[src/rtl/mux_select_arbiter.sv]
// mux_select_arbiter
//
// Round-robin arbiter that shares one dual 4:1 multiplexer (74153-style:
// 2-bit select, per-section active-low enable) among four requesters.
// Exactly one requester's inputs are steered to the shared output at a time.
// Every hand-over passes through a one-cycle dead gap with both mux sections
// disabled, so two requesters never drive the shared bus in the same cycle.
//
// Parameters
//   MAX_HOLD  maximum consecutive grant cycles before pre-emption when another
//             requester is waiting; 0 disables pre-emption (legal 0..255)
//
// Ports
//   clock     sole clock, rising edge
//   reset     synchronous, active-high
//   req       [3:0] level-sensitive requests, req[i] belongs to requester i
//   grant     [3:0] one-hot grant (or zero), registered
//   sel       [1:0] mux select = index of granted requester, registered
//   enable_n  [1:0] mux section enables, active-low, registered
//   busy      high while a grant is active, registered

module mux_select_arbiter #(
    parameter int MAX_HOLD = 8
) (
    input  logic       clock,
    input  logic       reset,
    input  logic [3:0] req,
    output logic [3:0] grant,
    output logic [1:0] sel,
    output logic [1:0] enable_n,
    output logic       busy
);

    typedef enum logic [1:0] {
        IDLE  = 2'd0,
        GRANT = 2'd1,
        GAP   = 2'd2
    } state_t;

    localparam logic [7:0] HOLD_LIMIT   = 8'(MAX_HOLD);
    localparam logic       HOLD_ENABLED = (MAX_HOLD != 0);
    localparam logic [7:0] HOLD_MAX     = 8'hFF;

    state_t     state;
    state_t     state_next;
    logic [1:0] owner;
    logic [1:0] owner_next;
    logic [1:0] last;
    logic [1:0] last_next;
    logic [7:0] hold;
    logic [7:0] hold_next;

    logic [3:0] grant_next;
    logic [1:0] sel_next;
    logic [1:0] enable_n_next;
    logic       busy_next;

    logic [2:0] winner;
    logic       other_waiting;
    logic       hold_expired;
    logic       owner_released;

    // Round-robin pick: scan ptr+1, ptr+2, ptr+3, ptr (mod 4) and return
    // {found, index} of the first requester found. Starting just after the
    // pointer makes the previous owner the lowest priority.
    function automatic logic [2:0] pick(input logic [3:0] r, input logic [1:0] ptr);
        logic [2:0] result;
        logic [1:0] idx;
        result = 3'b000;
        for (int k = 1; k <= 4; k++) begin
            idx = ptr + 2'(k);
            if (r[idx] && !result[2]) begin
                result = {1'b1, idx};
            end
        end
        return result;
    endfunction

    assign winner         = pick(req, last);
    assign other_waiting  = |(req & ~(4'b0001 << owner));
    assign owner_released = !req[owner];

    // hold + 1 > limit is the same test as hold >= limit, written in nine
    // bits so that a limit of zero does not collapse into a constant compare.
    assign hold_expired = HOLD_ENABLED &&
                          (({1'b0, hold} + 9'd1) > {1'b0, HOLD_LIMIT});

    // Next-state and next-output logic. Outputs are computed here and then
    // registered, so nothing on req reaches an output combinationally.
    always_comb begin
        state_next    = state;
        owner_next    = owner;
        last_next     = last;
        hold_next     = hold;
        grant_next    = grant;
        sel_next      = sel;
        enable_n_next = enable_n;
        busy_next     = busy;

        case (state)
            IDLE, GAP: begin
                if (winner[2]) begin
                    state_next    = GRANT;
                    owner_next    = winner[1:0];
                    last_next     = winner[1:0];
                    grant_next    = 4'b0001 << winner[1:0];
                    sel_next      = winner[1:0];
                    enable_n_next = 2'b00;
                    busy_next     = 1'b1;
                    hold_next     = 8'd1;
                end else begin
                    state_next    = IDLE;
                    grant_next    = 4'b0000;
                    enable_n_next = 2'b11;
                    busy_next     = 1'b0;
                end
            end

            GRANT: begin
                if (owner_released || (hold_expired && other_waiting)) begin
                    // sel keeps its value through the gap; only the enables
                    // isolate the bus.
                    state_next    = GAP;
                    grant_next    = 4'b0000;
                    enable_n_next = 2'b11;
                    busy_next     = 1'b0;
                end else if (hold != HOLD_MAX) begin
                    hold_next = hold + 8'd1;
                end
            end

            default: begin
                state_next    = IDLE;
                grant_next    = 4'b0000;
                enable_n_next = 2'b11;
                busy_next     = 1'b0;
            end
        endcase
    end

    // State and output registers. Reset pulls everything back to idle and
    // points last at requester 3, so requester 0 is first in line afterwards.
    always_ff @(posedge clock) begin
        if (reset) begin
            state    <= IDLE;
            owner    <= 2'd0;
            last     <= 2'd3;
            hold     <= 8'd0;
            grant    <= 4'b0000;
            sel      <= 2'd0;
            enable_n <= 2'b11;
            busy     <= 1'b0;
        end else begin
            state    <= state_next;
            owner    <= owner_next;
            last     <= last_next;
            hold     <= hold_next;
            grant    <= grant_next;
            sel      <= sel_next;
            enable_n <= enable_n_next;
            busy     <= busy_next;
        end
    end

endmodule

[config.mk]
export PLATFORM = ihp-sg13g2
export DESIGN_NAME = mux_select_arbiter
export DESIGN_NICKNAME = d
export VERILOG_FILES = /design/src/rtl/mux_select_arbiter.sv
export SDC_FILE = /design/constraint.sdc
export NUM_CORES = 1
export LEC_CHECK = 0
export BUFFER_PORTS_ARGS = -buffer_cell sg13g2_buf_4
export CAP_MARGIN = 20
export CORE_AREA = 20 20 83 86
export CTS_CLUSTER_DIAMETER = 30
export CTS_CLUSTER_SIZE = 7
export DETAILED_ROUTE_END_ITERATION = 8
export DIE_AREA = 0 0 103 106
export PLACE_DENSITY = 0.81
export SKIP_LAST_GASP = 1
export SLEW_MARGIN = 15
export SYNTH_ARGS = -nofsm -noshare
export SYNTH_HDL_FRONTEND = slang
export SYNTH_SLANG_ARGS = --single-unit
[constraint.sdc]
create_clock -name clock -period 1.21 [get_ports clock]
set_input_delay 0.121 -clock clock [delete_from_list [all_inputs] [get_ports clock]]
set_output_delay 0.121 -clock clock [all_outputs]
set_load 0.03 [all_outputs]
After elaboration in Yosys (flattened, before gate mapping)
Cells that the tools add are included.

Bitwise gates (word level): 2. Order comparisons: 6. Mux-type cells: 30. Add/sub/neg operators: 5. Reduce and logical (&&, ||, !) cells: 15. Equal/unequal tests: 7. Shift-type cells: 2.

Operators by type and width (count): $mux 8 (3); $pmux 8 s2 (1); $lt 2x3->1 const B (5); $mux 3 (4); $bmux 1 s2 (5); $add 8x1->9 const B (1); $gt 9x4->1 const B (1); $add 8x1->8 const B (1); $mux 1 (8); $mux 4 (2); $ne 2x2->1 const B (4); $ne 8x8->1 const B (1); $pmux 2 s2 (2); $pmux 4 s2 (1); $shl 1x2->4 const A (2); $mux 2 (3); $add 2x2->2 const B (2); $and 4x4->4 (1); $logic_and 1x1->1 (4); $logic_not 1->1 (4); $not 4->4 (1); $reduce_and 4->1 (1); $reduce_or 4->1 (1); $add 2x1->2 const B (1); other kinds (8) (8).

Output and inout bits: 9. Word-level logic and storage cells: 74. Bits of input ports: 6. Bits in registers: 21.

Longest topological paths before layout
Gate-level depths: netlist (run 1).

Word-level depth: 16. Depth in mapped cells: 6. Gate-level depth less buffers: 5.

Worst setup path before layout (run 1)
Ideal clock, no wire load.

Path kind: flip-flop to flip-flop. From: register owner[0]. To: register grant[0]. Library setup time: 0.117 ns. Required time: 1.093 ns. Data arrival time: 1.057 ns. Buffers on the path: 1. Period minus slack after synthesis: 1.174 ns. Cell stages (with the launch flop): 7. Setup slack: 0.036 ns. Cell sequence: dfrbpq_1 mux2_2 or4_1 and3_1 buf_4 nor2_1 a21o_1.

Cells in the longest elaborated chain, start to end: 7. Elaborated cells on any way between the ends: 10. Classes of those cells: eq/ne (1); shift (1); mux (2); bitwise (2); reduce/logical (4).

RTL lines: start, declared (line 46) `logic [1:0] owner;`; start signal, assigned (line 155) `owner <= owner_next;`; $shl 1x2->4 (line 80) `assign other_waiting = |(req & ~(4'b0001 << owner));`; $not 4->4 (line 80); $and 4x4->4 (line 80); $reduce_or 4->1 (line 80); $logic_and 1x1->1 (line 120) `if (owner_released || (hold_expired && other_waiting)) begin`; $logic_or 1x1->1 (*) (line 120); $ne 2x2->1 (no source line) (*); end signal, assigned (line 158) `grant <= grant_next;`; end, declared (line 28) `output logic [3:0] grant,`.

Mark *: on every way between the ends. The rest lies on a longest branch, timed or not. The select of a mux whose other input is x is not followed. A chain may end at the register's enable or synchronous reset.

Final worst setup path (run 1)
From: register owner[0]. To: register hold[4].

Cells in the longest elaborated chain, start to end: 8. Elaborated cells on any way between the ends: 11. Classes of those cells: eq/ne (1); shift (1); mux (2); bitwise (2); reduce/logical (5).

RTL lines: $shl 1x2->4 (line 80); $not 4->4 (line 80); $and 4x4->4 (line 80); $reduce_or 4->1 (line 80); $logic_and 1x1->1 (line 120); $logic_or 1x1->1 (*) (line 120); $ne 2x2->1 (no source line) (*); $reduce_and 4->1 (no source line) (*); end signal, assigned (line 157) `hold <= hold_next;`; end, declared (line 50) `logic [7:0] hold;`.

Marked as above.

==> metrics list, run 1 <==
* Status: finished clean
* Count of inserted tapcells: 0
* Rel. slew slack: 88.0%
* Worst Max-Slew Pin Slew: 0.301 ns
* Count of endpoints failing setup in the final report: 0
- Min cycle time layout: 1.18 ns
* Half-perimeter wire length of the detailed placement result: 3.04 mm
- In this run the count of I/O pins placed on the die edge is 15.
- The first global-routing pass estimated 6.62 mm of wire.
* Total power: 1.35 mW
* Max clock buf depth: 2
* Average cell area after synthesis: 15.5 µm²
* Post-placement cell count: 168
* Number of non-filler instances in the completed layout: 183
- Detail Route Antenna Nets: 0
- Global routing used 5.59% of the available tracks.
- Library cell contributing the largest single delay on the critical path: dfrbpq_2
- Final weighted congestion in routability-driven placement: 0.499
- For this configuration, the core starts out at a cell density of 55.2%.
* Die width: 103 µm
- After synthesis, the netlist uses 30 different library cells.
- Fraction of the yosys area taken by sequential cells: 44.7%
* Cell-by-cell trace of the critical path: mux4_1 > nand2_2 > buf_1 > or4_1 > o21ai_1 > a21o_1
* Metal2 layer wirelength in the final routing: 2.13 mm
- Number of clock buffers inserted by TritonCTS: 5
- Via/cell ratio: 6.21
* Number of warnings printed during yosys synthesis: 1
* Static leakage power: 89.0 nW
* Depth of the CTS H-tree: 2
- Min-delay src: reset
- Counting cells, the worst reg-to-reg path comes to 6.
- Drt first pass iters: 4
* Minimum setup slack after placement: -0.0230 ns
- Origin of the critical flop-to-flop path: owner[0]
- From synthesis to final layout, the design area changed by 22.0%.
* Fraction of final layout cells sized beyond drive strength 1: 15.8%
* Largest incremental delay on the critical path: 0.23 ns
- Worst Hold Depth: 2
- Clock root buffer master: buf_2
* Number of storage elements in the synthesis netlist: 19
- The routed layout has 1137 vias.
* DRC viols: 0
- Most area-hungry cell type in the Yosys netlist: dfrbpq_1
* Final wirelength: 4.09 mm
- After clock tree synthesis, the clock-pin slew on the worst setup and hold paths is 0.06 ns.
- The most used flip-flop cell after synthesis is dfrbpq_1.
- By count the netlist is led by dfrbpq_1 (19), nor2_1 (13), nand3_1 (11).
- Number of buffer and inverter instances along the worst setup path: 1
- VDD sags by at most 0.00549 V.
- Summed over its instances, the top area cell type makes up 44.7% of the synthesized netlist area.
* Die outline height: 106 µm
- The tightest min-delay check is of the primary input to flip-flop type.
- Cell count after synthesis: 134
- At the worst endpoint, the arrival time is 1.24 ns.
- In this run the power density over the cells is 530 nW/µm².
- Share of the core filled with cells: 67.4%
- The initial antenna violation count came to 0.
- Crit. Startpoint: owner[0]
- Along the worst path, the maximum fanout reaches 8.
- Required time at the worst-slack endpoint: 1.28 ns
* ANT cells: 0
* Ranking of synthesized cells by area: dfrbpq_1 (45%), a21o_1 (5.5%), or4_1 (4.9%)
- TritonCTS built the clock tree.
- Setup slack closes at 0.0340 ns.
- Site row count: 16
- STA classifies the critical path endpoint as a flip-flop.
* WL/cell: 22.3 µm
- The max-fanout violation count was 0.
- Max-cap violations in this run came to 0.
* Stages on the worst setup path: 6
- CTS saw 19 sinks.
- Overall overflow remaining after global route: 0
- Entering global routing, the biggest net connects 9 pins.
- Cell family with the largest share of critical-path delay: simple AND/OR/NAND/NOR gates
- STA classifies the critical path startpoint as a flip-flop.
* Critical path type: flip-flop to flip-flop
* Max-slew violation count: 0
- FF-to-FF setup slack: 0.03 ns
- In this run the critical register-to-register path is captured at hold[4].
* Capture endpoint of the worst hold path: grant[2]
* Port Buf Inserts: 14
- For the final database, setup skew stands at 0.0119 ns.
* Fin. Hold Viols: 0
- Clock latency on the worst-skew pair, taken at its later pin, is 0.19 ns.
- In this run the standard cell core region covers 3770 µm².
* Highest clock rate: 850 MHz
- Metal3 wire len: 1.69 mm
- Die area: 10900 µm²
* Final cycle utilization of the critical path: 97.2%
- Starting DRT DRC Count: 109
- The number of global-route vias before repair is 1109.
* Most frequently used cell type in the post-synthesis netlist: dfrbpq_1
- After the last flow step, the layout net total stands at 190.
- Filler Cells Inserted: 193
* Amount of wire on Metal4 after detailed routing: 267 µm
- Area of the mapped netlist: 2080 µm²
[where the power goes]
group | switching (mW) | internal [mW]
Sequential | 0.0239 | 0.891
Clock | 0.132 | 0.0847
Combinational | 0.124 | 0.0931
Total | 0.280 | 1.07
[routing by layer]
layer | up-vias | GRT usage, % | part of all wire, %
Metal4 | 0 | 0 | 6.5
Metal1 | 573 | - | -
Metal5 | - | 0 | 0
Metal3 | 54 | 7.90 | 41
Metal2 | 510 | 15.6 | 52
[layout by cell type, fill, tap and decap left out, drive strengths merged]
master	n
nor2b	5
nand2b	5
nand4	3
or4	7
buf	36
tiehi	19
a21o	9
nor4	2
inv	7
a221oi	1
mux4	1
nand3	11
o21ai	8
mux2	2
nand3b	2
dfrbpq	19
and3	2
nand2	11
a21oi	10
and4	1
or2	1
nor2	13
nor3	5
and2	1
a22oi	2
[repair_timing]
item	in CTS	in global routing
gates resized for setup	0	4
setup buffers	3	6
hold buffers	0	0
pin swaps	1	1
endpoints found under the setup margin	6	12
[worst register-to-register path, delay by kind of cell, from the launching register on]
family                 cells  stage delay (ns)
buffers and inverters      1             0.10
DFF                        1             0.23
and+or+nand+nor            2             0.31
muxes                      1             0.23
AOI/OAI and AO/OA          2             0.18
[metrics by stage]
| step | TNS, ns | hold slack [ns] | cell area, µm² |
|---|---|---|---|
| 6_report | 0 | 0.0740 | 2540 |
| 5_1_grt | -0.0345 | 0.0563 | 2540 |
| 4_1_cts | 0 | 0.0657 | 2490 |
| 3_5_place_dp | -0.0856 | 0.276 | 2420 |
| 3_3_place_gp | 0 | 0.274 | 2420 |
| 2_1_floorplan | 0 | 0.253 | 2210 |
[cell type report]
cell class | instances | area [µm²] | share of cell area [%]
Timing Repair Buffer | 31 | 330 | 13.0
Sequential cell | 19 | 938 | 36.9
Inverter | 6 | 32.7 | 1.28
Clock inverter | 1 | 5.44 | 0.214
Clock buffer | 5 | 45.4 | 1.78
Tie cell | 19 | 138 | 5.42
Multi-Input combinational cell | 102 | 1050 | 41.4
[cell families (layout without fill, tap and decap cells)]
logic type      after synthesis  after routing  synth area share, %
compound gates               30             30                 15.3
buf+inv                      12             43                 4.44
flops                        19             19                 44.7
mux                           3              3                 3.66
other cells                   1             19                0.348
simple gates                 69             69                 31.5
[worst max path at each step]
stage	slack [ns]	endpoint
floorplan	0.04	grant[0]
global placement	0.05	hold[4]
detailed placement	-0.02	hold[2]
CTS	0.0005	hold[6]
global route	-0.03	hold[0]
finish	0.03	hold[4]
[sequential cells by signal (all words and copies together) (netlist names)]
register	count
hold	8
grant	4
last	2
owner	2
state	2
enable_n	1
Power figures use the tool's default switching activity.
==> run 2: changes to the inputs <==
CORE_AREA = 22 22 85 88   (was 20 20 83 86)
DIE_AREA = 0 0 107 110   (was 0 0 103 106)
PLACE_DENSITY = 0.85   (was 0.81)
==> metrics list, run 2 (same netlist as run 1, synthesis figures left out) <==
* Capture endpoint of the worst hold path: state[0]
- I/O pin count: 15 (unchanged)
- Port Buf Inserts: 14 (unchanged)
- The startpoint identified for the worst register-to-register timing path is owner[0].
- The number of violations reported at the end of detailed-routing iteration 0 was 106 (-2.8%).
* Relative area change from synthesis to final layout: 21.0%
* Count of inserted tapcells: 0 (unchanged)
* Min cycle time layout: 1.13 ns (-0.0467 ns)
- Data arrival, critical path: 1.19 ns (-0.05 ns)
- The final setup violation count came to 0 (unchanged).
- Final weighted congestion in routability-driven placement: 0.493 (-1.1%)
* Max clock buf depth: 2 (unchanged)
- The max-slew violation count was 0 (unchanged).
* Tot GR Track Use: 4.78% (-0.81 points)
- STA classifies the critical path startpoint as a flip-flop.
- Clock network fraction of design power: 15.7% (-0.4 points)
* Register name with the most flops: hold
* Critical path type: flip-flop to flip-flop
* Registers with the highest flip-flop counts: hold x8, grant x4
- Internal power contribution: 1.07 mW (-0.15%)
- The aggregate routed wire length came to 3.76 mm (-7.9%).
* Required time at the worst-slack endpoint: 1.27 ns (about the same)
- Classification of the worst-slack hold path: primary input to flip-flop
* Worst Hold Depth: 2 (unchanged)
* Cell Pwr Density: 532 nW/µm² (+0.23%)
* CORE AREA: 4040 µm² (+7.1%)
* Sequential cell fraction of total power: 68.1% (+0.3 points)
* Number of clock buffers inserted by TritonCTS: 5 (unchanged)
- Half-perimeter wire length of the detailed placement result: 2.95 mm (-3.2%)
* Post-placement cell count: 167 (-0.60%)
- Max FFs per register: 8 (unchanged)
* Clock root buffer master: buf_2
- Worst Max-Slew Pin Slew: 0.336 ns (+0.0351 ns)
* Via count of the first global-routing pass: 1049 (-5.4%)
- The clock slew seen by the registers of the worst setup and hold paths is 0.06 ns (about the same).
- Rel. slew slack: 86.6% (-1.4 points)
- The initial antenna violation count was 0 (unchanged).
- Clock tree from TritonCTS: done
- Final cycle utilization of the critical path: 93.3% (-3.9 points)
- The reported max-cap violation count is 0 (unchanged).
- WL/cell: 21.0 µm (-5.8%)
- Gate power share: 16.2% (about the same)
* Die width: 107 µm (+3.9%)
* Cell count of the worst reg-to-reg path: 6 (unchanged)
- Depth of the CTS H-tree: 2 (unchanged)
* Fraction of final layout cells sized beyond drive strength 1: 15.1% (-0.76 points)
* Sw frac: 20.4% (-0.39 points)
- The maximum VDD drop was 0.00605 V (+10%).
- Static leakage power: 103 nW (+16%)
* Number of non-filler instances in the completed layout: 179 (-2.2%)
* Fin. Hold Viols: 0 (unchanged)
- Net Switching: 273 µW (-2.5%)
- First-pass GRT wire length: 6.18 mm (-6.5%)
- FF-to-FF setup slack: 0.08 ns (+0.05 ns)
- Number of vias after detailed routing: 1113 (-2.1%)
- The number of vias per cell after detailed routing came to 6.22 (about the same).
- The remaining global-route overflow was 0 (unchanged).
- The number of sinks on the clock net was 19 (unchanged).
* Most common cell after layout, fill and taps aside: tiehi
- The post-route clock skew came to 0.00535 ns (-0.00655 ns).
- Total cell area at the placement stage: 2410 µm² (-0.38%)
- The top fanout value on the critical path came to 5 (-3).
* Die outline height: 110 µm (+3.8%)
* Min-delay src: reset
- Clock latency on the worst-skew pair: 0.19 ns (about the same)
* Die area: 11800 µm² (+7.8%)
- In the layout the commonest cells are tiehi (19), dfrbpq_1 (18), buf_4 (14), nor2_1 (12), buf_1 (12).
- Setup repair after global routing could not meet its margin everywhere.
* Worst flop-to-flop path endpoint: grant[3]
* Highest clock rate: 886 MHz (+4.1%)
- The pin count of the biggest net entering global routing was 9 (unchanged).
- Detail Route Antenna Nets: 0 (unchanged)
- Finished Cell Area: 2520 µm² (-0.86%)
- The worst hold slack is 0.0857 ns (+0.0117 ns).
- The placement row count was 17 (+1).
* ANT cells: 0 (unchanged)
- Pins over their fanout limit: 0 (unchanged)
- Number of buffers added to fix hold violations after cts: 0 (unchanged)
* Type of element capturing the critical path: flip-flop
- Drt first pass iters: 4 (unchanged)
- The initial core utilization was 51.5% (-3.6 points).
- Net count, final: 186 (-2.1%)
- Status: finished clean
- DRC viols: 0 (unchanged)
-- run 2: metrics by stage --
stage	utilization, %	worst slack, ns	setup TNS [ns]	total power, mW
6_report	62.4	0.0807	0	1.34
5_1_grt	62.4	-0.00603	-0.00603	1.40
4_1_cts	61.4	0.00921	0	1.35
3_5_place_dp	59.6	0.00278	0	1.13
3_3_place_gp	59.6	0.0372	0	1.13
2_1_floorplan	-	0.0365	0	1.05
-- run 2: area by class of cell --
class                           instances  area, µm²
Inverter                                6       32.7
Timing Repair Buffer                   27        299
Tie cell                               19        138
Fill cell                             230       1520
Clock inverter                          1       5.44
Sequential cell                        19        933
Clock buffer                            5       45.4
Multi-Input combinational cell        102       1070
-- run 2: how the worst max path moves through the flow --
stage	start	endpoint	slack (ns)
after global routing	owner[0]	grant[1]	-0.006
after global placement	owner[0]	hold[0]	0.04
after CTS	owner[0]	grant[1]	0.009
final	owner[0]	grant[3]	0.08
after detailed placement	owner[0]	hold[0]	0.003
after floorplan	owner[0]	grant[0]	0.04
-- run 2: what timing repair did --
action,4_1_cts,5_1_grt
setup buffers,3,3
pin swaps,1,0
endpoints found under the setup margin,4,12
resized for setup,0,3
-- run 2: power groups by stage --
stage / clock network, mW / logic, mW / registers (mW)
after floorplan: 0 / 0.112 / 0.943
after global placement: 0 / 0.203 / 0.924
after detailed placement: 0 / 0.207 / 0.926
after CTS: 0.225 / 0.209 / 0.912
after global routing: 0.244 / 0.237 / 0.915
final: 0.210 / 0.217 / 0.913
-- run 2: routing by layer --
layer   up-vias  global-route usage [%]  part of all wire [%]  wire (µm)
Metal3       46                    7.04                    41       1550
Metal4        0                       0                   6.8        255
Metal5        -                       0                     0          0
Metal2      500                    12.7                    52       1950
Metal1      567                       -                     -          -
-- run 2: worst max-delay path: stages, from the launching register on --
cell	delay, ns
dfrbpq_2	0.22
mux2_2	0.18
or4_1	0.17
nand3_1	0.11
buf_2	0.13
nand3_1	0.08
a21oi_1	0.10
==> run 3: changes to the inputs <==
ABC_AREA = 1   (was not set)
CORE_AREA = not set   (was 22 22 85 88)
CORE_MARGIN = 22   (was not set)
CORE_UTILIZATION = 55   (was not set)
DIE_AREA = not set   (was 0 0 107 110)
PLACE_DENSITY = 0.86   (was 0.85)
SLEW_MARGIN = 20   (was 15)
==> metrics list, run 3 <==
* Status: finished, violations left
* Violated checks: negative setup slack
- Net Switching: 918 µW (+240%)
- Die outline height: 110 µm (+0.13%)
- The number of vias per cell after detailed routing came to 5.42 (-13%).
- Net count, final: 247 (+33%)
- The slew at the pin closest to its max-slew limit is 0.155 ns (-0.181 ns).
* Total power: 2.50 mW (+86%)
- Data arrival, critical path: 1.30 ns (+0.11 ns)
* Sw frac: 36.8% (+16 points)
- Relative area change from synthesis to final layout: 20.7%
- The number of well taps was 0 (unchanged).
- CORE AREA: 4230 µm² (+4.6%)
- The number of distinct library cells after synthesis came to 26 (-13%).
* Classification of the worst-slack hold path: primary input to flip-flop
* Max-slew violation count: 0 (unchanged)
* Largest net degree at the start of global routing: 9 (unchanged)
- Final setup slack of the worst path: -0.0244 ns (-0.105 ns)
- Register name with the most flops: hold
- Final cycle utilization of the critical path: 102% (+8.7 points)
- Site row count: 17 (unchanged)
* Most frequently used cell type in the post-synthesis netlist: nand2_1
- The worst hold slack came to 0.0642 ns (-0.0215 ns).
* Clock network fraction of design power: 8.9% (-6.8 points)
* Detail Route Antenna Nets: 0 (unchanged)
- The final core area utilization was 68.7% (+6.4 points).
- Max clock buf depth: 2 (unchanged)
* Sequential cell area: 936 µm² (+0.39%)
* Fraction of the yosys area taken by sequential cells: 38.7% (-6.0 points)
- Type of element capturing the critical path: flip-flop
* Depth of the CTS H-tree: 2 (unchanged)
* Multi-input combinational cell area: 1300 µm² (+22%)
* Overall overflow remaining after global route: 0 (unchanged)
- The maximum operating frequency came to 810 MHz (-8.5%).
- In the layout the commonest cells are nand2_1 (36), nand3_1 (21), tiehi (19), a21oi_1 (18), inv_1 (17).
- The number of flip-flops under the largest register name came to 8 (unchanged).
- Fin. Hold Viols: 0 (unchanged)
- DRC viols: 0 (unchanged)
- The data required time of the worst path was 1.27 ns (about the same).
- The estimated wirelength of the detail-placed design was 3.34 mm (+13%).
* Top post-synthesis cells by count: nand2_1 (42), nand3_1 (21), nor2_1 (20)
* Most area-hungry cell type in the Yosys netlist: dfrbpq_1
* Clock root buffer master: buf_2
- The remaining max-slew budget at the tightest pin came to 93.8% (+7.2 points).
* Category of the worst setup path launch point: flip-flop
- Drt first pass iters: 4 (unchanged)
- The floorplan die area was 12100 µm² (+3.1%).
* Tot GR Track Use: 4.91% (+0.13 points)
- Fraction of final layout cells sized beyond drive strength 1: 25.4% (+10 points)
- Registers with the highest flip-flop counts: hold x8, grant x4
* Cell count after synthesis: 188 (+40%)
- The count of yosys warnings during synthesis is 1 (unchanged).
- CTS sink count: 19 (unchanged)
* Top fanout value on the critical path: 8 (+3)
- Max Cap Viol: 0 (unchanged)
- The initial antenna violation count is 0 (unchanged).
* Via count of the first global-routing pass: 1241 (+18%)
- The number of violations reported at the end of detailed-routing iteration 0 was 63 (-41%).
- The power share of the combinational group was 44.9% (+29 points).
- Clock latency on the worst-skew pair: 0.19 ns (about the same)
- In the post-synthesis netlist, the biggest area contributors are dfrbpq_1 (39%), nand2_1 (13%), nand3_1 (7.9%).
- The number of hold buffers added after cts came to 0 (unchanged).
- Setup repair after global routing could not meet its margin everywhere.
* First-pass GRT wire length: 6.81 mm (+10%)
- The number of synthesized register bits came to 19 (unchanged).
* Final clock skew: 0.0111 ns (+0.00577 ns)
- Clock-pin slew reported for the worst setup and hold paths after clock tree synthesis: 0.06 ns (about the same)
- The number of antenna cells inserted is 0 (unchanged).
* Min cycle time layout: 1.23 ns (+0.105 ns)
- Area of the mapped netlist: 2410 µm² (+16%)
* Number of clock buffers inserted by TritonCTS: 5 (unchanged)
- Count of endpoints failing setup in the final report: 5 (+5)
- The internal power was 1.58 mW (+48%).
- Number of vias after detailed routing: 1300 (+17%)
* Filler Cells Inserted: 231 (+0.43%)
- Final wirelength: 4.28 mm (+14%)
- Static leakage power: 92.7 nW (-10%)
- For this run, the leading register cell type out of synthesis is dfrbpq_1.
- Portion of synthesized cell area occupied by the leading cell type: 38.7% (-6.0 points)
- Most common cell after layout, fill and taps aside: nand2_1
- Sequential cell fraction of total power: 46.2% (-22 points)
* Effective utilization at floorplan: 56.9% (+5.4 points)
- I/O pin count: 15 (unchanged)
- Average cell area after synthesis: 12.8 µm² (-18%)
* Critical path type: flip-flop to flip-flop
* Maximum vdd ir drop: 0.00646 V (+6.7%)
- Port Buf Inserts: 14 (unchanged)
- Pins over their fanout limit: 0 (unchanged)
- The power density over the cells came to 859 nW/µm² (+62%).
- The routed length per placed instance came to 17.8 µm (-15%).
- Clock tree from TritonCTS: done
- The width of the die was 110 µm (+2.9%).
- The placer's final routability congestion estimate is 0.498 (+0.91%).
[run 3: cell count changes after synthesis, moves of 6 or more]
cell	change
a21o_1	-8
a21oi_1	+10
inv_1	+10
nand2_1	+33
nand2_2	+8
nand3_1	+10
nor2_1	+7
nor2_2	+6
or4_1	-7
[run 3: metal layers]
layer	GRT usage, %	wire (µm)	part of all wire [%]	vias up
Metal1	-	-	-	709
Metal5	0	0	0	-
Metal3	7.79	1760	41	37
Metal4	0	170	4.0	0
Metal2	12.4	2350	55	554
[run 3: worst paths after layout]
kind	from	end	slack, ns	cells after the start
hold / removal	reset	grant[3]	0.06	2
setup / recovery	last[0]	hold[3]	-0.02	9
setup reg to reg	last[0]	hold[3]	-0.02	9
hold reg to reg	hold[4]	hold[4]	0.32	2
[run 3: cell families (layout without fill, tap and decap cells)]
logic type,after synthesis,after routing,share of synthesized area (%)
xor gates and xnor gates,2,2,1.21
buffers and inverters,25,59,9.05
DFF,19,19,38.7
other,1,19,0.302
and+or+nand+nor,112,112,39.2
AOI/OAI and AO/OA,29,29,11.5
[run 3: metrics by stage]
step                      cells  TNS, ns  area [µm²]  setup WS [ns]
after floorplan             206        0        2540         0.0250
after global placement      230  -0.0324        2750        -0.0201
after detailed placement    230  -0.0811        2750        -0.0288
after CTS                   237        0        2810        0.00619
after global routing        240   -0.993        2900         -0.101
final                       240  -0.0736        2900        -0.0244
[run 3: layout make-up]
type,instances,share of cell area (%)
Tie cell,19,4.75
Sequential cell,19,32.2
Multi-Input combinational cell,143,44.7
Clock buffer,5,1.56
Inverter,20,4.12
Clock inverter,1,0.187
Timing Repair Buffer,33,12.4
[run 3: power groups by stage]
| stage | clock network (mW) | registers (mW) | logic, mW |
|---|---|---|---|
| after CTS | 0.227 | 1.14 | 1.01 |
| final | 0.221 | 1.15 | 1.12 |
| after floorplan | 0 | 1.22 | 0.667 |
| after detailed placement | 0 | 1.16 | 0.996 |
| after global routing | 0.254 | 1.17 | 1.24 |
| after global placement | 0 | 1.15 | 0.988 |
[run 3: critical path, cell delays in order, from the launching register on]
cell      delay, ns
dfrbpq_2       0.24
buf_1          0.10
nand2_2        0.04
nand2_2        0.07
nor2_2         0.08
a21o_1         0.14
nand3_1        0.14
nand2_2        0.14
nand2_1        0.08
a21oi_2        0.06
[run 3: what timing repair did]
action | CTS | global route
setup endpoints to repair | 13 | 16
setup buffers | 1 | 3
gates resized for setup | 1 | 19
pin swaps | 0 | 9
